--- config.mk ---
export PLATFORM = ihp-sg13g2
export DESIGN_NAME = capi_command_arbiter
export DESIGN_NICKNAME = d
export VERILOG_FILES = /design/src/rtl/capi_command_arbiter_pkg.sv /design/src/rtl/capi_command_arbiter_round_robin_picker.sv /design/src/rtl/capi_command_arbiter.sv
export SDC_FILE = /design/constraint.sdc
export NUM_CORES = 1
export LEC_CHECK = 0
export ABC_AREA = 1
export ABC_CLOCK_PERIOD_IN_PS = 5520
export BUFFER_PORTS_ARGS = -buffer_cell sg13g2_buf_2
export CORE_ASPECT_RATIO = 1.25
export CORE_MARGIN = 20
export CORE_UTILIZATION = 53
export DETAILED_ROUTE_END_ITERATION = 10
export PLACE_DENSITY = 0.92
export SYNTH_ARGS = -nofsm -noshare
export SYNTH_HDL_FRONTEND = slang
export SYNTH_SLANG_ARGS = --single-unit
export TNS_END_PERCENT = 20
--- constraint.sdc ---
create_clock -name clock -period 5.52 [get_ports clock]
set_input_delay 0.552 -clock clock [delete_from_list [all_inputs] [get_ports clock]]
set_output_delay 0.552 -clock clock [all_outputs]
set_load 0.005 [all_outputs]
--- src/rtl/capi_command_arbiter_pkg.sv ---
// CAPI PSL command/response bus types, command codes, and the arbiter's
// state enum plus tag compose/decompose helpers.
package capi_command_arbiter_pkg;

  typedef struct packed {
    logic        valid;
    logic [12:0] command;
    logic        command_parity;
    logic [7:0]  tag;
    logic        tag_parity;
    logic [2:0]  abt;
    logic [63:0] address;
    logic        address_parity;
    logic [15:0] context_handle;
    logic [11:0] size;
  } CommandInterfaceOutput;

  typedef struct packed {
    logic       valid;
    logic [7:0] tag;
    logic [7:0] response;
  } ResponseInterface;

  localparam logic [12:0] CMD_READ_CL_NA = 13'h0A00;
  localparam logic [12:0] CMD_WRITE_NA   = 13'h0D00;
  localparam logic [12:0] CMD_RESTART    = 13'h0001;
  localparam logic [7:0]  RSP_DONE       = 8'h00;
  localparam logic [7:0]  RSP_AERROR     = 8'h01;

  typedef enum logic [1:0] {ARB_INIT, ARB_RUN, ARB_DRAIN} arb_state_t;

  // PSL tag = {requester index, local tag}; index occupies the top idx_w bits
  function automatic logic [7:0] tag_compose(input int idx_w, input logic [7:0] idx,
                                             input logic [7:0] local_tag);
    return (idx << (8 - idx_w)) | local_tag;
  endfunction

  function automatic logic [7:0] tag_index(input int idx_w, input logic [7:0] tag);
    return tag >> (8 - idx_w);
  endfunction

  function automatic logic [7:0] tag_local(input int idx_w, input logic [7:0] tag);
    return tag & (8'hFF >> idx_w);
  endfunction

endpackage

--- src/rtl/capi_command_arbiter_round_robin_picker.sv ---
// Combinational round-robin pick: first eligible index at or after ptr.
module round_robin_picker #(
  parameter int NUM_REQ = 4,
  localparam int IDX_W = $clog2(NUM_REQ)
) (
  input  logic [NUM_REQ-1:0] eligible,
  input  logic [IDX_W-1:0]   ptr,
  output logic [NUM_REQ-1:0] grant,
  output logic [IDX_W-1:0]   grant_idx,
  output logic               grant_any
);

  always_comb begin
    grant     = '0;
    grant_idx = '0;
    grant_any = 1'b0;
    for (int k = 0; k < NUM_REQ; k++) begin
      if (!grant_any && eligible[(int'(ptr) + k) % NUM_REQ]) begin
        grant_any = 1'b1;
        grant[(int'(ptr) + k) % NUM_REQ] = 1'b1;
        grant_idx = IDX_W'((int'(ptr) + k) % NUM_REQ);
      end
    end
  end

endmodule

--- src/rtl/capi_command_arbiter.sv ---
// Credit-based round-robin arbiter of requester commands onto the PSL command
// bus, with response routing back by tag. CMD_ARB_PERF_EN adds perf counters.
module capi_command_arbiter
  import capi_command_arbiter_pkg::*;
#(
  parameter int NUM_REQ         = 4,
  parameter int MAX_CREDITS     = 64,
  parameter int MAX_OUTSTANDING = 16,
  localparam int IDX_W = $clog2(NUM_REQ),
  localparam int LOC_W = 8 - IDX_W
) (
  input  logic                              clock,
  input  logic                              reset,
  input  logic                              enable,
  input  logic [NUM_REQ-1:0]                req_valid,
  input  logic [NUM_REQ-1:0][12:0]          req_command,
  input  logic [NUM_REQ-1:0][63:0]          req_address,
  input  logic [NUM_REQ-1:0][11:0]          req_size,
  input  logic [NUM_REQ-1:0][LOC_W-1:0]     req_tag,
  output logic [NUM_REQ-1:0]                req_ready,
  output CommandInterfaceOutput             command_out,
  input  ResponseInterface                  response,
  output logic [NUM_REQ-1:0]                rsp_valid,
  output logic [LOC_W-1:0]                  rsp_tag,
  output logic [7:0]                        rsp_code,
  output logic [6:0]                        credits,
  output logic                              tag_error
`ifdef CMD_ARB_PERF_EN
  ,
  output logic [NUM_REQ-1:0][31:0]          issued_count,
  output logic [31:0]                       stall_count
`endif
);

  localparam int OUT_W = $clog2(MAX_OUTSTANDING + 1);
  localparam logic [OUT_W-1:0] OUT_MAX  = OUT_W'(MAX_OUTSTANDING);
  localparam logic [6:0]       CRED_MAX = 7'(MAX_CREDITS);

  arb_state_t                      state;
  logic [NUM_REQ-1:0][OUT_W-1:0]   outstanding;
  logic [IDX_W-1:0]                ptr;
  logic [NUM_REQ-1:0]              eligible, grant;
  logic [IDX_W-1:0]                grant_idx;
  logic                            grant_any;
  logic                            cmd_valid;
  logic [12:0]                     cmd_command;
  logic [63:0]                     cmd_address;
  logic [11:0]                     cmd_size;
  logic [7:0]                      cmd_tag;
  logic [7:0]                      rsp_idx_w;
  logic [IDX_W-1:0]                rsp_idx;
  logic                            rsp_in_range, rsp_underflow;

  for (genvar i = 0; i < NUM_REQ; i++) begin : g_elig
    assign eligible[i] = req_valid[i] && enable && (credits != 7'd0) && (outstanding[i] < OUT_MAX);
  end

  round_robin_picker #(.NUM_REQ(NUM_REQ)) u_picker (
    .eligible  (eligible),
    .ptr       (ptr),
    .grant     (grant),
    .grant_idx (grant_idx),
    .grant_any (grant_any)
  );

  assign req_ready     = grant;
  assign rsp_idx_w     = tag_index(IDX_W, response.tag);
  assign rsp_idx       = rsp_idx_w[IDX_W-1:0];
  assign rsp_in_range  = rsp_idx_w < 8'(NUM_REQ);
  assign rsp_underflow = rsp_in_range && (outstanding[rsp_idx] == '0);

  always_ff @(posedge clock or posedge reset) begin
    if (reset) begin
      state   <= ARB_INIT;
      credits <= 7'd0;
      ptr     <= '0;
    end else begin
      unique case (state)
        ARB_INIT:  state <= ARB_RUN;
        ARB_RUN:   if (!enable) state <= ARB_DRAIN;
        ARB_DRAIN: if (enable) state <= ARB_RUN;
        default:   state <= ARB_INIT;
      endcase
      if (state == ARB_INIT)
        credits <= CRED_MAX;
      else if (grant_any && !response.valid)
        credits <= credits - 7'd1;
      else if (!grant_any && response.valid && credits != CRED_MAX)
        credits <= credits + 7'd1;
      if (grant_any)
        ptr <= (int'(grant_idx) == NUM_REQ - 1) ? '0 : grant_idx + IDX_W'(1);
    end
  end

  // A response for an idle requester never decrements, so the counter cannot wrap
  for (genvar i = 0; i < NUM_REQ; i++) begin : g_out
    logic dec;
    assign dec = response.valid && rsp_in_range && (int'(rsp_idx) == i) && (outstanding[i] != '0);
    always_ff @(posedge clock or posedge reset) begin
      if (reset)                outstanding[i] <= '0;
      else if (grant[i] && !dec) outstanding[i] <= outstanding[i] + OUT_W'(1);
      else if (dec && !grant[i]) outstanding[i] <= outstanding[i] - OUT_W'(1);
    end
  end

  always_ff @(posedge clock or posedge reset) begin
    if (reset) begin
      tag_error <= 1'b0;
    end else if (response.valid && (!rsp_in_range || rsp_underflow ||
               (state != ARB_INIT && !grant_any && credits == CRED_MAX))) begin
      tag_error <= 1'b1;
    end
  end

  always_ff @(posedge clock or posedge reset) begin
    if (reset) begin
      cmd_valid   <= 1'b0;
      cmd_command <= '0;
      cmd_address <= '0;
      cmd_size    <= '0;
      cmd_tag     <= '0;
      rsp_valid   <= '0;
      rsp_tag     <= '0;
      rsp_code    <= '0;
    end else begin
      cmd_valid <= grant_any;
      if (grant_any) begin
        cmd_command <= req_command[grant_idx];
        cmd_address <= req_address[grant_idx];
        cmd_size    <= req_size[grant_idx];
        cmd_tag     <= tag_compose(IDX_W, 8'(grant_idx), 8'(req_tag[grant_idx]));
      end
      rsp_valid <= (response.valid && rsp_in_range) ? (NUM_REQ'(1) << rsp_idx) : '0;
      if (response.valid) begin
        rsp_tag  <= LOC_W'(tag_local(IDX_W, response.tag));
        rsp_code <= response.response;
      end
    end
  end

  always_comb begin
    command_out                = '0;
    command_out.valid          = cmd_valid;
    command_out.command        = cmd_command;
    command_out.command_parity = ~^cmd_command;
    command_out.tag            = cmd_tag;
    command_out.tag_parity     = ~^cmd_tag;
    command_out.address        = cmd_address;
    command_out.address_parity = ~^cmd_address;
    command_out.size           = cmd_size;
  end

`ifdef CMD_ARB_PERF_EN
  always_ff @(posedge clock or posedge reset) begin
    if (reset) begin
      issued_count <= '0;
      stall_count  <= '0;
    end else begin
      for (int i = 0; i < NUM_REQ; i++)
        if (grant[i]) issued_count[i] <= issued_count[i] + 32'd1;
      if (|req_valid && !grant_any) stall_count <= stall_count + 32'd1;
    end
  end
`endif

endmodule

# Yosys cells after proc, flatten, opt, wreduce, memory -nomap -nowiden
# Index checks and enable logic that the tools add are counted.
[totals]
input_bits = 404
register_bits = 148
word_cells = 200
output_inout_bits = 150
[op_classes]
reduce_logical = 80
eq_ne = 10
n_shift = 1
muxes = 57
n_bitwise = 7
add_sub_neg = 14
magnitude_cmp = 15
[ops]
columns = ["cell", "n"]
rows = [
  ["$bmux W64 S2", 1],
  ["$mux W64", 1],
  ["$reduce_xnor A64 Y1", 1],
  ["$mux W5", 9],
  ["$logic_and A1 B1 Y1", 43],
  ["$bmux W13 S2", 1],
  ["$bmux W12 S2", 1],
  ["$mux W7", 3],
  ["$add A5 B1 Y5 const B", 4],
  ["$lt A5 B5 Y1 const B", 4],
  ["$mux W4", 5],
  ["$reduce_bool A5 Y1", 4],
  ["$sub A5 B1 Y5 const B", 4],
  ["$mux W1", 15],
  ["$logic_not A1 Y1", 14],
  ["$mux W2", 7],
  ["$mux W13", 1],
  ["$reduce_xnor A13 Y1", 1],
  ["$bmux W6 S2", 1],
  ["$lt A2 B3 Y1 const B", 4],
  ["$lt A3 B4 Y1 const B", 3],
  ["$mux W12", 1],
  ["$or A4 B4 Y4", 3],
  ["$bmux W5 S2", 1],
  ["other kinds (27)", 52],
]

# Logic depth before layout (Yosys ltp)
# Gate-level depths: netlist (run 1).
[depth]
word_depth = 21
ltp_mapped = 25
mapped_depth_nobuf = 23

# Hierarchy
# Synthesis (run 1) repeated with hierarchy kept, for this count alone.
[unflattened]
cells_unflattened = 1387
hier_area_um2 = 19354.2
[by_module_without_submodules]
columns = ["module", "cells_each", "area_each_um2", "seq_area_each_um2", "instances"]
rows = [
  ["capi_command_arbiter", 1299, 18479.6, 7250.3, 1],
  ["round_robin_picker", 88, 874.5, 0.0, 1],
]

# Least setup slack after synthesis (run 1)
# Ideal clock, no wire load.
[synth_timing]
path_type = "in2reg"
from = "in enable"
to = "reg cmd_size[0]"
cell_stages = 19
path_slack_ns = 3.391
setup_ns = 0.128
required_ns = 5.392
arrival_ns = 2.001
n_path_buf = 3
cell_sequence = "nor2b_2 > nand2_2 > inv_2 > nand2_2 > nand2_2 > nor2_2 > a21oi_1 > o21ai_1 > nand2_2 > nor2_2 > nand2_2 > nand2b_1 > nand2_2 > buf_4 > buf_4 > buf_4 > mux2_1 > a21oi_1 > a22oi_1"
[synth_between]
elab_chain_len = 17
word_cells_on_any_way = 39
classes_between = "21 x mux; 18 x reduce/logical"
[synth_lines]
columns = ["item", "line", "rtl"]
rows = [
  ["start, declared", "capi_command_arbiter.sv:14", "input logic enable,"],
  ["$logic_and A1 B1 Y1 (3 in a row)", "capi_command_arbiter.sv:55", "assign eligible[i] = req_valid[i] && enable && (credits != 7'd0) && (outstanding[i] < OUT_MAX);"],
  ["$bmux W1 S2", "capi_command_arbiter_round_robin_picker.sv:18", "if (!grant_any && eligible[(int'(ptr) + k) % NUM_REQ]) begin"],
  ["$mux W1 (implied by the code)", "capi_command_arbiter_round_robin_picker.sv:18", ""],
  ["$mux W1", "capi_command_arbiter_round_robin_picker.sv:18", ""],
  ["$logic_not A1 Y1", "capi_command_arbiter_round_robin_picker.sv:18", ""],
  ["$logic_and A1 B1 Y1", "capi_command_arbiter_round_robin_picker.sv:18", ""],
  ["$mux W1", "capi_command_arbiter_round_robin_picker.sv:18", ""],
  ["$logic_not A1 Y1", "capi_command_arbiter_round_robin_picker.sv:18", ""],
  ["$logic_and A1 B1 Y1", "capi_command_arbiter_round_robin_picker.sv:18", ""],
  ["$mux W1", "capi_command_arbiter_round_robin_picker.sv:18", ""],
  ["$logic_not A1 Y1", "capi_command_arbiter_round_robin_picker.sv:18", ""],
  ["$logic_and A1 B1 Y1", "capi_command_arbiter_round_robin_picker.sv:18", ""],
  ["$mux W2", "capi_command_arbiter_round_robin_picker.sv:18", ""],
  ["$bmux W12 S2", "capi_command_arbiter.sv:130", "cmd_size <= req_size[grant_idx];"],
  ["$mux W12 (implied by the code)", "capi_command_arbiter.sv:130", ""],
  ["end signal, assigned", "capi_command_arbiter.sv:130", ""],
  ["end, declared", "capi_command_arbiter.sv:48", "logic [11:0] cmd_size;"],
]
# Parallel ways exist; a longest one is shown, timed or not. The select of a mux whose other input is x is not followed.
# A chain may end at the register's enable or synchronous reset.

# Worst setup path after layout (run 1)
[layout_timing]
from = "reg credits[4]"
to = "reg cmd_tag[3]"
[layout_between]
elab_chain_len = 18
word_cells_on_any_way = 37
classes_between = "21 x mux; 1 x bitwise; 15 x reduce/logical"
[layout_lines]
columns = ["item", "line", "rtl"]
rows = [
  ["start, declared", "capi_command_arbiter.sv:26", "output logic [6:0] credits,"],
  ["start signal, assigned", "capi_command_arbiter.sv:87", "credits <= credits - 7'd1;"],
  ["start signal, assigned", "capi_command_arbiter.sv:89", "credits <= credits + 7'd1;"],
  ["$reduce_bool A7 Y1 *", "capi_command_arbiter.sv:55", ""],
  ["$logic_and A1 B1 Y1 (2 in a row)", "capi_command_arbiter.sv:55", ""],
  ["$bmux W1 S2", "capi_command_arbiter_round_robin_picker.sv:18", ""],
  ["$mux W1 (implied by the code)", "capi_command_arbiter_round_robin_picker.sv:18", ""],
  ["$mux W1", "capi_command_arbiter_round_robin_picker.sv:18", ""],
  ["$logic_not A1 Y1", "capi_command_arbiter_round_robin_picker.sv:18", ""],
  ["$logic_and A1 B1 Y1", "capi_command_arbiter_round_robin_picker.sv:18", ""],
  ["$mux W1", "capi_command_arbiter_round_robin_picker.sv:18", ""],
  ["$logic_not A1 Y1", "capi_command_arbiter_round_robin_picker.sv:18", ""],
  ["$logic_and A1 B1 Y1", "capi_command_arbiter_round_robin_picker.sv:18", ""],
  ["$mux W1", "capi_command_arbiter_round_robin_picker.sv:18", ""],
  ["$logic_not A1 Y1", "capi_command_arbiter_round_robin_picker.sv:18", ""],
  ["$logic_and A1 B1 Y1", "capi_command_arbiter_round_robin_picker.sv:18", ""],
  ["$mux W2", "capi_command_arbiter_round_robin_picker.sv:18", ""],
  ["$bmux W6 S2", "capi_command_arbiter.sv:131", "cmd_tag <= tag_compose(IDX_W, 8'(grant_idx), 8'(req_tag[grant_idx]));"],
  ["$mux W6 (implied by the code)", "capi_command_arbiter.sv:131", ""],
  ["$or A8 B6 Y8", "capi_command_arbiter_pkg.sv:35", "return (idx << (8 - idx_w)) | local_tag;"],
  ["end signal, assigned", "capi_command_arbiter.sv:131", ""],
  ["end, declared", "capi_command_arbiter.sv:49", "logic [7:0] cmd_tag;"],
]
# Mark *: on every way between the ends. The rest lies on a longest branch, timed or not. The select of a mux whose other input is x is not followed.

==> impl_metrics.ini, run 1 <==
[clocking]
htree_num_levels = 5
postCtsSetupBuffers = 0
ctsHoldBuffers = 0
cts_tree = built
cts-root-buf = buf_8
cts.clk_slew.worst_paths_ns = 0.03
clk_latency_ns = 0.37
cts.sinks = 148
cts_made_buffers = 49
cts_resized = 0
clockBufferDepth = 3

[critical_path]
critPathCaptureType = register
crit_cells = 23
cpLargestDelayFamily = buffers and inverters
critPathRequiredTime_ns = 5.76
r2r_start = credits[4]$_DFFE_PP0P_
r2r.worst_path.cells = 23
cpMostUsedCell = buf_1
cpPeakStageDelay_ns = 0.38
r2r_end = cmd_tag[3]$_DFFE_PP0P_
critPathLaunchType = register
slowest_stage = nand3_1
path_buf_inv = 7
crit_fanout = 8
crit_arrival_ns = 3.46
critical_path_class = reg -> reg
cp_cell_sequence = nor2_1 > nand2_2 > nor2_2 > nor2b_2 > nand3_1 > nand2_2 > nor2_2 > a21oi_1 > o21ai_1 > nand2_2 > nor2b_2 > o21ai_1 > nand3_1 > buf_1 > inv_2 > buf_1 > buf_1 > buf_1 > buf_1 > buf_1 > a21oi_1 > a21oi_1 > a21oi_1
r2r_slack_ns = 2.30

[worst_hold_path]
hold_start = outstanding[6]$_DFFE_PP0P_
hold_path_end = outstanding[6]$_DFFE_PP0P_
hp-class = reg -> reg
hold_depth = 2

[global_route]
grt_max_degree = 17
grt-ovfl-total = 0
antenna_found_initial = 0
grt_pass1_wl_mm = 91.9
grt_use_total_pct = 15.6
grt_pass1_vias = 11864

[drt]
route.metal3.wl_mm = 26.6
dr_wl_metal4_mm = 4.63
vias_per_cell = 6.20
wl_per_cell_um = 32.0
via_count = 12340
ant_nets = 0
drtIter0Drc = 1080
drt_wl_total_mm = 63.7
drc = 0
metal2_length_mm = 32.5
dr.pass1.iters = 4

[sta]
rsz0062_at_grt = false
final.period_utilization_pct = 58.3
hold_violations = 0
drv_fanout = 1
finClkSkew_ns = 0.00713
fmax_mhz = 311
finalCriticalPeriod_ns = 3.22
maxSlewHeadroom_pct = 83.4
setup_viol = 0
fin_setup_tns_ns = 0
slew_violations = 0
worst_slew_pin_slew_ns = 0.417

[floorplan]
start_util_pct = 54.1
die_area_sq_um = 52700
io_pins = 554
tap_cells = 0
die_h_um = 252
die_x_um = 209
core_region_area_sq_um = 35100
core.rowCount = 55

[final_layout]
nNetsFinal = 2384
area_growth_pct = 34.9
antennaDiodeCount = 0
drive_gt1_share_pct = 31.6

[synthesis]
synth.most_common_cell = a21oi_1
synth.distinct_cells = 29
synth.area.top_cells = dfrbpq_1, a21oi_1, mux2_1
avgSynthCellArea_sq_um = 14.1
netlist_area_sq_um = 19000
synth_top_area_share_pct = 38.2
ys_seq_area_share_pct = 38.2
yosys-top-cells-count = a21oi_1, nand2_1, dfrbpq_1
yosysWarnings = 1
yosys.area.top_type = dfrbpq_1
ys_ff_latch = 148
netlist_instances = 1343
yosys_most_used_dff = dfrbpq_1

[job]
drv_cap = 0

[place]
port_buffers = 534
dp_hpwl_mm = 52.4
place_congestion = 0.673

[run_status]
run_status = finished with violations
violations = max-fanout violations
per-stage QoR:
step / utilization, % / instance area (sq um) / hold slack [ns] / instances / setup WS, ns
2_1_floorplan: - / 19100 / 0.268 / 1361 / 2.24
3_3_place_gp: 68.5 / 24100 / 0.275 / 1929 / 2.25
3_5_place_dp: 68.5 / 24100 / 0.287 / 1929 / 2.06
4_1_cts: 73.0 / 25600 / 0.295 / 1990 / 2.32
5_1_grt: 73.0 / 25600 / 0.311 / 1990 / 2.01
6_report: 73.0 / 25600 / 0.297 / 1990 / 2.30
sequential cells by signal (all words and copies together), names as in the netlist:
signal / count
cmd_address: 64
outstanding: 20
cmd_command: 13
cmd_size: 12
cmd_tag: 8
rsp_code: 8
credits: 7
rsp_tag: 6
rsp_valid: 4
ptr: 2
state: 2
cmd_valid: 1
tag_error: 1
worst reg2reg max path, stage delays in order, from the launching register on:
cell      delay, ns
dfrbpq_1       0.23
nor2_1         0.08
nand2_2        0.05
nor2_2         0.04
nor2b_2        0.14
nand3_1        0.16
nand2_2        0.09
nor2_2         0.05
a21oi_1        0.11
o21ai_1        0.14
nand2_2        0.07
nor2b_2        0.05
o21ai_1        0.11
nand3_1        0.38
buf_1          0.22
inv_2          0.11
buf_1          0.17
buf_1          0.16
buf_1          0.17
buf_1          0.18
buf_1          0.19
a21oi_1        0.07
a21oi_1        0.07
a21oi_1        0.07
placed cells by master (no fill, tap or decap):
master,synthesis,final
a21oi_2,4,4
nor2_1,95,95
buf_2,32,535
mux2_1,109,109
nor3_1,4,4
inv_1,85,97
dfrbpq_1,148,148
buf_8,2,33
xor2_1,16,16
buf_16,0,16
nor2b_1,8,8
o21ai_1,25,25
nor2_2,8,8
nor4_1,3,3
nand2_2,24,24
and2_1,2,2
nor2b_2,2,2
tielo,1,19
a21o_1,4,4
a21oi_1,232,232
xnor2_1,85,85
a22oi_1,44,44
nand2b_1,89,89
or2_1,2,2
nand2_1,173,173
nand3_1,65,65
inv_2,7,7
nand4_1,6,6
buf_1,58,135
cell families after synthesis:
| kind of cell | after synthesis | synth area share (%) |
|---|---|---|
| AO/OA/AOI/OAI | 309 | 15.4 |
| XOR/XNOR | 101 | 7.72 |
| buffers and inverters | 194 | 7.46 |
| flip-flops | 148 | 38.2 |
| multiplexers | 109 | 10.4 |
| other | 1 | 0.0382 |
| AND/OR/NAND/NOR | 481 | 20.8 |
layer usage:
metal	track usage (%)	part of all wire, %
Metal3	22.7	42
Metal5	0	0.053
Metal2	41.2	51
Metal4	1.09	7.3
worst max path at each step:
stage	start	end
after CTS	credits[4]$_DFFE_PP0P_	cmd_tag[3]$_DFFE_PP0P_
after floorplan	reset	cmd_address[0]$_DFFE_PP0P_
after detailed placement	enable	cmd_tag[3]$_DFFE_PP0P_
after global placement	enable	cmd_size[2]$_DFFE_PP0P_
after global routing	credits[4]$_DFFE_PP0P_	cmd_tag[3]$_DFFE_PP0P_
final	credits[4]$_DFFE_PP0P_	cmd_tag[3]$_DFFE_PP0P_
final cells by class:
cell class                 instances  area (sq um)
clock buffer                      49          1500
clock inverter                    12          65.3
fill                            1542          9500
inverter                          92           513
multi-input combinational       1000         10300
sequential                       148          7250
tie                               19           138
timing repair buffer             670          5830
Power of run 1 is not shown: default switching activity piles up to over one toggle a cycle in this logic, so the estimate is an artifact.
==> run 2, diff against run 1 <==
--- a/config.mk
+++ b/config.mk
@@ -6,13 +6,13 @@
 export NUM_CORES = 1
 export LEC_CHECK = 0
 export ABC_AREA = 1
-export ABC_CLOCK_PERIOD_IN_PS = 5520
+export ABC_CLOCK_PERIOD_IN_PS = 3100
 export BUFFER_PORTS_ARGS = -buffer_cell sg13g2_buf_2
 export CORE_ASPECT_RATIO = 1.25
 export CORE_MARGIN = 20
-export CORE_UTILIZATION = 53
+export CORE_UTILIZATION = 50
 export DETAILED_ROUTE_END_ITERATION = 10
-export PLACE_DENSITY = 0.92
+export PLACE_DENSITY = 0.88
 export SYNTH_ARGS = -nofsm -noshare
 export SYNTH_HDL_FRONTEND = slang
 export SYNTH_SLANG_ARGS = --single-unit
==> constraint.sdc (replaced) <==
create_clock -name clock -period 3.1 [get_ports clock]
set_input_delay 0.31 -clock clock [delete_from_list [all_inputs] [get_ports clock]]
set_output_delay 0.31 -clock clock [all_outputs]
set_load 0.005 [all_outputs]
==> impl_metrics.ini, run 2 (synthesis results as in run 1) <==
[critical_path]
critPathRequiredTime_ns = 3.34
critical_path_class = reg -> reg
critPathLaunchType = register
r2r_start = credits[0]$_DFFE_PP0P_
crit_arrival_ns = 3.04
r2r_end = cmd_address[18]$_DFFE_PP0P_
crit_end = cmd_address[18]$_DFFE_PP0P_
crit_fanout = 8
r2r_slack_ns = 0.30
startpoint = credits[0]$_DFFE_PP0P_
critPathCaptureType = register
r2r.worst_path.cells = 23

[global_route]
grt_use_total_pct = 14.7
grt_pass1_vias = 11470
grt_pass1_wl_mm = 90.1
antenna_found_initial = 0
grt-ovfl-total = 0
grt_max_degree = 17

[sta]
slew_violations = 0
setup_viol = 0
fmax_mhz = 357
drv_fanout = 1
hold_ws_ns = 0.0929
finClkSkew_ns = 0.0235
hold_violations = 0
final.period_utilization_pct = 90.3
maxSlewHeadroom_pct = 83.3
rsz0062_at_grt = false
worst_slew_pin_slew_ns = 0.419
fin_setup_tns_ns = 0
finalCriticalPeriod_ns = 2.80

[drt]
ant_nets = 0
dr.pass1.iters = 5
drtIter0Drc = 942
vias_per_cell = 6.07
drc = 0
drt_wl_total_mm = 64.2
wl_per_cell_um = 32.1
via_count = 12147

[floorplan]
core.rowCount = 56
start_util_pct = 51.6
core_region_area_sq_um = 36800
io_pins = 554
die_area_sq_um = 55300
die_x_um = 214
die_h_um = 258
tap_cells = 0

[clocking]
clockBufferDepth = 3
cts.sinks = 148
postCtsSetupBuffers = 0
cts_resized = 0
cts_tree = built
clk_latency_ns = 0.38
htree_num_levels = 5
cts_made_buffers = 49
cts.clk_slew.worst_paths_ns = 0.03
ctsHoldBuffers = 0
cts-root-buf = buf_8

[final_layout]
ff_latch_area_sq_um = 7250
mostFrequentLayoutCells = buf_2, a21oi_1, nand2_1
antennaDiodeCount = 0
regMostFlops = cmd_address
area_growth_pct = 35.4
num-fill-cells = 1714
drive_gt1_share_pct = 31.7
largestRegisters = cmd_address (64), outstanding (20), cmd_command (13)
largest_reg_flops = 64
multiInputGateArea_sq_um = 10300
layout_commonest_cell = buf_2
nNetsFinal = 2396

[place]
port_buffers = 534
place_congestion = 0.591
dp_hpwl_mm = 53.3

[run_status]
violations = max-fanout violations
run_status = finished with violations

[worst_hold_path]
hp-class = in -> reg

[job]
drv_cap = 0
==> run 2: final cells by class <==
class	count	area share (%)
Clock buffer	49	5.85
Clock inverter	12	0.254
Inverter	92	2.00
Multi-Input combinational cell	1000	40.1
Sequential cell	148	28.2
Tie cell	19	0.536
Timing Repair Buffer	682	23.1
==> run 2: worst max-delay path, cell delays in order, from the launching register on <==
cell	delay [ns]
dfrbpq_1	0.26
nor2_2	0.07
nand2_1	0.05
nor2_2	0.05
nor2b_2	0.14
nand2_2	0.10
inv_2	0.05
nand2_2	0.05
nand2_2	0.06
nor2_2	0.05
a21oi_1	0.11
o21ai_1	0.16
nand2_2	0.07
nor2_2	0.06
nand2_2	0.05
nand2b_1	0.08
nand2_2	0.07
buf_2	0.11
buf_1	0.15
buf_1	0.23
buf_1	0.25
mux2_1	0.21
a21oi_1	0.13
a22oi_1	0.13
==> run 2: how the worst min path moves through the flow <==
stage / start / end / slack (ns) / cells past startpoint
2_1_floorplan: outstanding[6]$_DFFE_PP0P_ / outstanding[6]$_DFFE_PP0P_ / 0.27 / 2
3_3_place_gp: tag_error$_DFFE_PP0P_ / tag_error$_DFFE_PP0P_ / 0.27 / 1
3_5_place_dp: tag_error$_DFFE_PP0P_ / tag_error$_DFFE_PP0P_ / 0.28 / 1
4_1_cts: enable / state[1]$_DFFE_PP0P_ / 0.07 / 2
5_1_grt: enable / state[1]$_DFFE_PP0P_ / 0.09 / 2
6_report: enable / state[1]$_DFFE_PP0P_ / 0.09 / 2
==> run 2: layer usage <==
layer / global-route usage, % / up-vias / routed length, um
Metal4: 1.34 / 10 / 4740
Metal3: 21.0 / 625 / 26700
Metal1: - / 5871 / -
Metal5: 0 / - / 100
Metal2: 38.4 / 5641 / 32600
==> run 2: stage by stage <==
step / instance area, sq um / util (%) / worst slack, ns / std cells
final: 25700 / 69.9 / 0.300 / 2002
after global routing: 25700 / 69.9 / 0.108 / 2002
after CTS: 25700 / 69.9 / 0.330 / 2002
after detailed placement: 24200 / 65.7 / 0.387 / 1941
after global placement: 24100 / 65.6 / 0.531 / 1940
after floorplan: 19100 / - / 0.0594 / 1361
Power of run 2 is left out for the same reason.
==> run 3, diff against run 2 <==
--- a/config.mk
+++ b/config.mk
@@ -7,12 +7,13 @@
 export LEC_CHECK = 0
 export ABC_AREA = 1
 export ABC_CLOCK_PERIOD_IN_PS = 3100
-export BUFFER_PORTS_ARGS = -buffer_cell sg13g2_buf_2
 export CORE_ASPECT_RATIO = 1.25
 export CORE_MARGIN = 20
-export CORE_UTILIZATION = 50
+export CORE_UTILIZATION = 42
+export CTS_CLUSTER_SIZE = 6
 export DETAILED_ROUTE_END_ITERATION = 10
-export PLACE_DENSITY = 0.88
+export DONT_BUFFER_PORTS = 1
+export PLACE_DENSITY = 0.61
 export SYNTH_ARGS = -nofsm -noshare
 export SYNTH_HDL_FRONTEND = slang
 export SYNTH_SLANG_ARGS = --single-unit
==> impl_metrics.ini, run 3 (synthesis results as in run 1) <==
[critical_path]
crit_arrival_ns = 2.89
cpMostUsedCell = nand2_2
cp_cell_sequence = nor2_1 > nand2_2 > nor2_2 > nor2b_2 > nand2_2 > inv_2 > nand2_2 > nand2_2 > nor2_2 > a21oi_1 > o21ai_1 > nand2_2 > nor2_2 > nand2_2 > nand2b_1 > nand2_2 > buf_1 > buf_1 > buf_1 > buf_1 > mux2_1 > a21oi_1 > a21oi_1
cpPeakStageDelay_ns = 0.25
r2r.worst_path.cells = 23
slowest_stage = dfrbpq_1
crit_cells = 23
startpoint = credits[4]$_DFFE_PP0P_
critPathRequiredTime_ns = 3.34
r2r_slack_ns = 0.46
r2r_start = credits[4]$_DFFE_PP0P_
critical_path_class = reg -> reg
critPathLaunchType = register
path_buf_inv = 5
critPathCaptureType = register
cpLargestDelayFamily = simple AND/OR/NAND/NOR gates
crit_fanout = 8

[final_layout]
mostFrequentLayoutCells = a21oi_1, nand2_1, dfrbpq_1
fin_cells = 1463
area_growth_pct = 9.98
drive_gt1_share_pct = 7.11
largest_reg_flops = 64
regMostFlops = cmd_address
largestRegisters = cmd_address (64), outstanding (20), cmd_command (13)
fin_util_pct = 47.0
antennaDiodeCount = 0
nNetsFinal = 1857
layout_commonest_cell = a21oi_1

[floorplan]
die_area_sq_um = 63900
io_pins = 554
die_h_um = 278
core_region_area_sq_um = 44400
tap_cells = 0
die_x_um = 230
core.rowCount = 62
start_util_pct = 42.8

[run_status]
violations = max-fanout violations
run_status = finished with violations

[clocking]
cts.clk_slew.worst_paths_ns = 0.02
htree_num_levels = 5
postCtsSetupBuffers = 0
cts_tree = built
cts_resized = 0
clk_latency_ns = 0.38
cts_made_buffers = 49
cts-root-buf = buf_8
cts.sinks = 148
clockBufferDepth = 3

[global_route]
grt-ovfl-total = 0
grt_use_total_pct = 10.6
grt_pass1_wl_mm = 75.3
antenna_found_initial = 0
grt_max_degree = 20
grt_pass1_vias = 9350

[place]
port_buffers = 0
dp_cells = 1401
dp_hpwl_mm = 46.0
place_congestion = 0.591

[drt]
route.metal3.wl_mm = 25.8
dr.pass1.iters = 4
vias_per_cell = 6.49
via_count = 9490
top_layer = Metal4
drtIter0Drc = 484
metal2_length_mm = 27.2
drc = 0
ant_nets = 0
dr_wl_metal4_mm = 1.34
wl_per_cell_um = 37.1
drt_wl_total_mm = 54.3

[sta]
fin_setup_tns_ns = 0
worst_slew_pin_slew_ns = 0.421
fmax_mhz = 378
hold_ws_ns = 0.0223
setup_viol = 0
maxSlewHeadroom_pct = 83.2
finClkSkew_ns = 0.0175
drv_fanout = 1
slew_violations = 0
rsz0062_at_grt = false
hold_violations = 0
finalCriticalPeriod_ns = 2.64
final.period_utilization_pct = 85.2

[worst_hold_path]
hold_start = response[15]
hp-class = in -> reg
hold_depth = 1

[job]
drv_cap = 0
[run 3: changes by cell type in the layout (fill, tap and decap cells not counted), sizes merged]
| cell | delta |
|---|---|
| dlygate4sd3 | +1 |
| buf | -540 |
[run 3: final cells by class]
| class | instances | area (sq um) |
|---|---|---|
| Clock buffer | 49 | 1500 |
| Clock inverter | 12 | 65.3 |
| Fill cell | 2688 | 23500 |
| Inverter | 92 | 513 |
| Multi-Input combinational cell | 1000 | 10300 |
| Sequential cell | 148 | 7250 |
| Tie cell | 19 | 138 |
| Timing Repair Buffer | 143 | 1100 |
[run 3: timing repair]
item	4_1_cts	5_1_grt
hold buffers	1	0
hold endpoints to repair	2	0
setup endpoints to repair	0	0
[run 3: metal layers]
| layer | vias up | GRT usage, % |
|---|---|---|
| Metal5 | - | 0 |
| Metal4 | 0 | 0.102 |
| Metal3 | 214 | 17.9 |
| Metal2 | 4491 | 25.2 |
| Metal1 | 4785 | - |
[run 3: per-stage QoR]
| step | area (sq um) | setup slack, ns |
|---|---|---|
| 5_1_grt | 20900 | 0.137 |
| 3_5_place_dp | 19300 | 0.449 |
| 4_1_cts | 20900 | 0.429 |
| 6_report | 20900 | 0.458 |
| 2_1_floorplan | 19100 | 0.0594 |
| 3_3_place_gp | 19300 | 0.567 |
[run 3: worst paths after layout]
path,to
min reg2reg,outstanding[6]$_DFFE_PP0P_
min in group asynchronous,cmd_size[4]$_DFFE_PP0P_
max in group asynchronous,cmd_command[2]$_DFFE_PP0P_
max reg2reg,cmd_address[17]$_DFFE_PP0P_
min,rsp_valid[1]$_DFF_PP0_
max,cmd_address[17]$_DFFE_PP0P_
Power of run 3 is left out for the same reason.
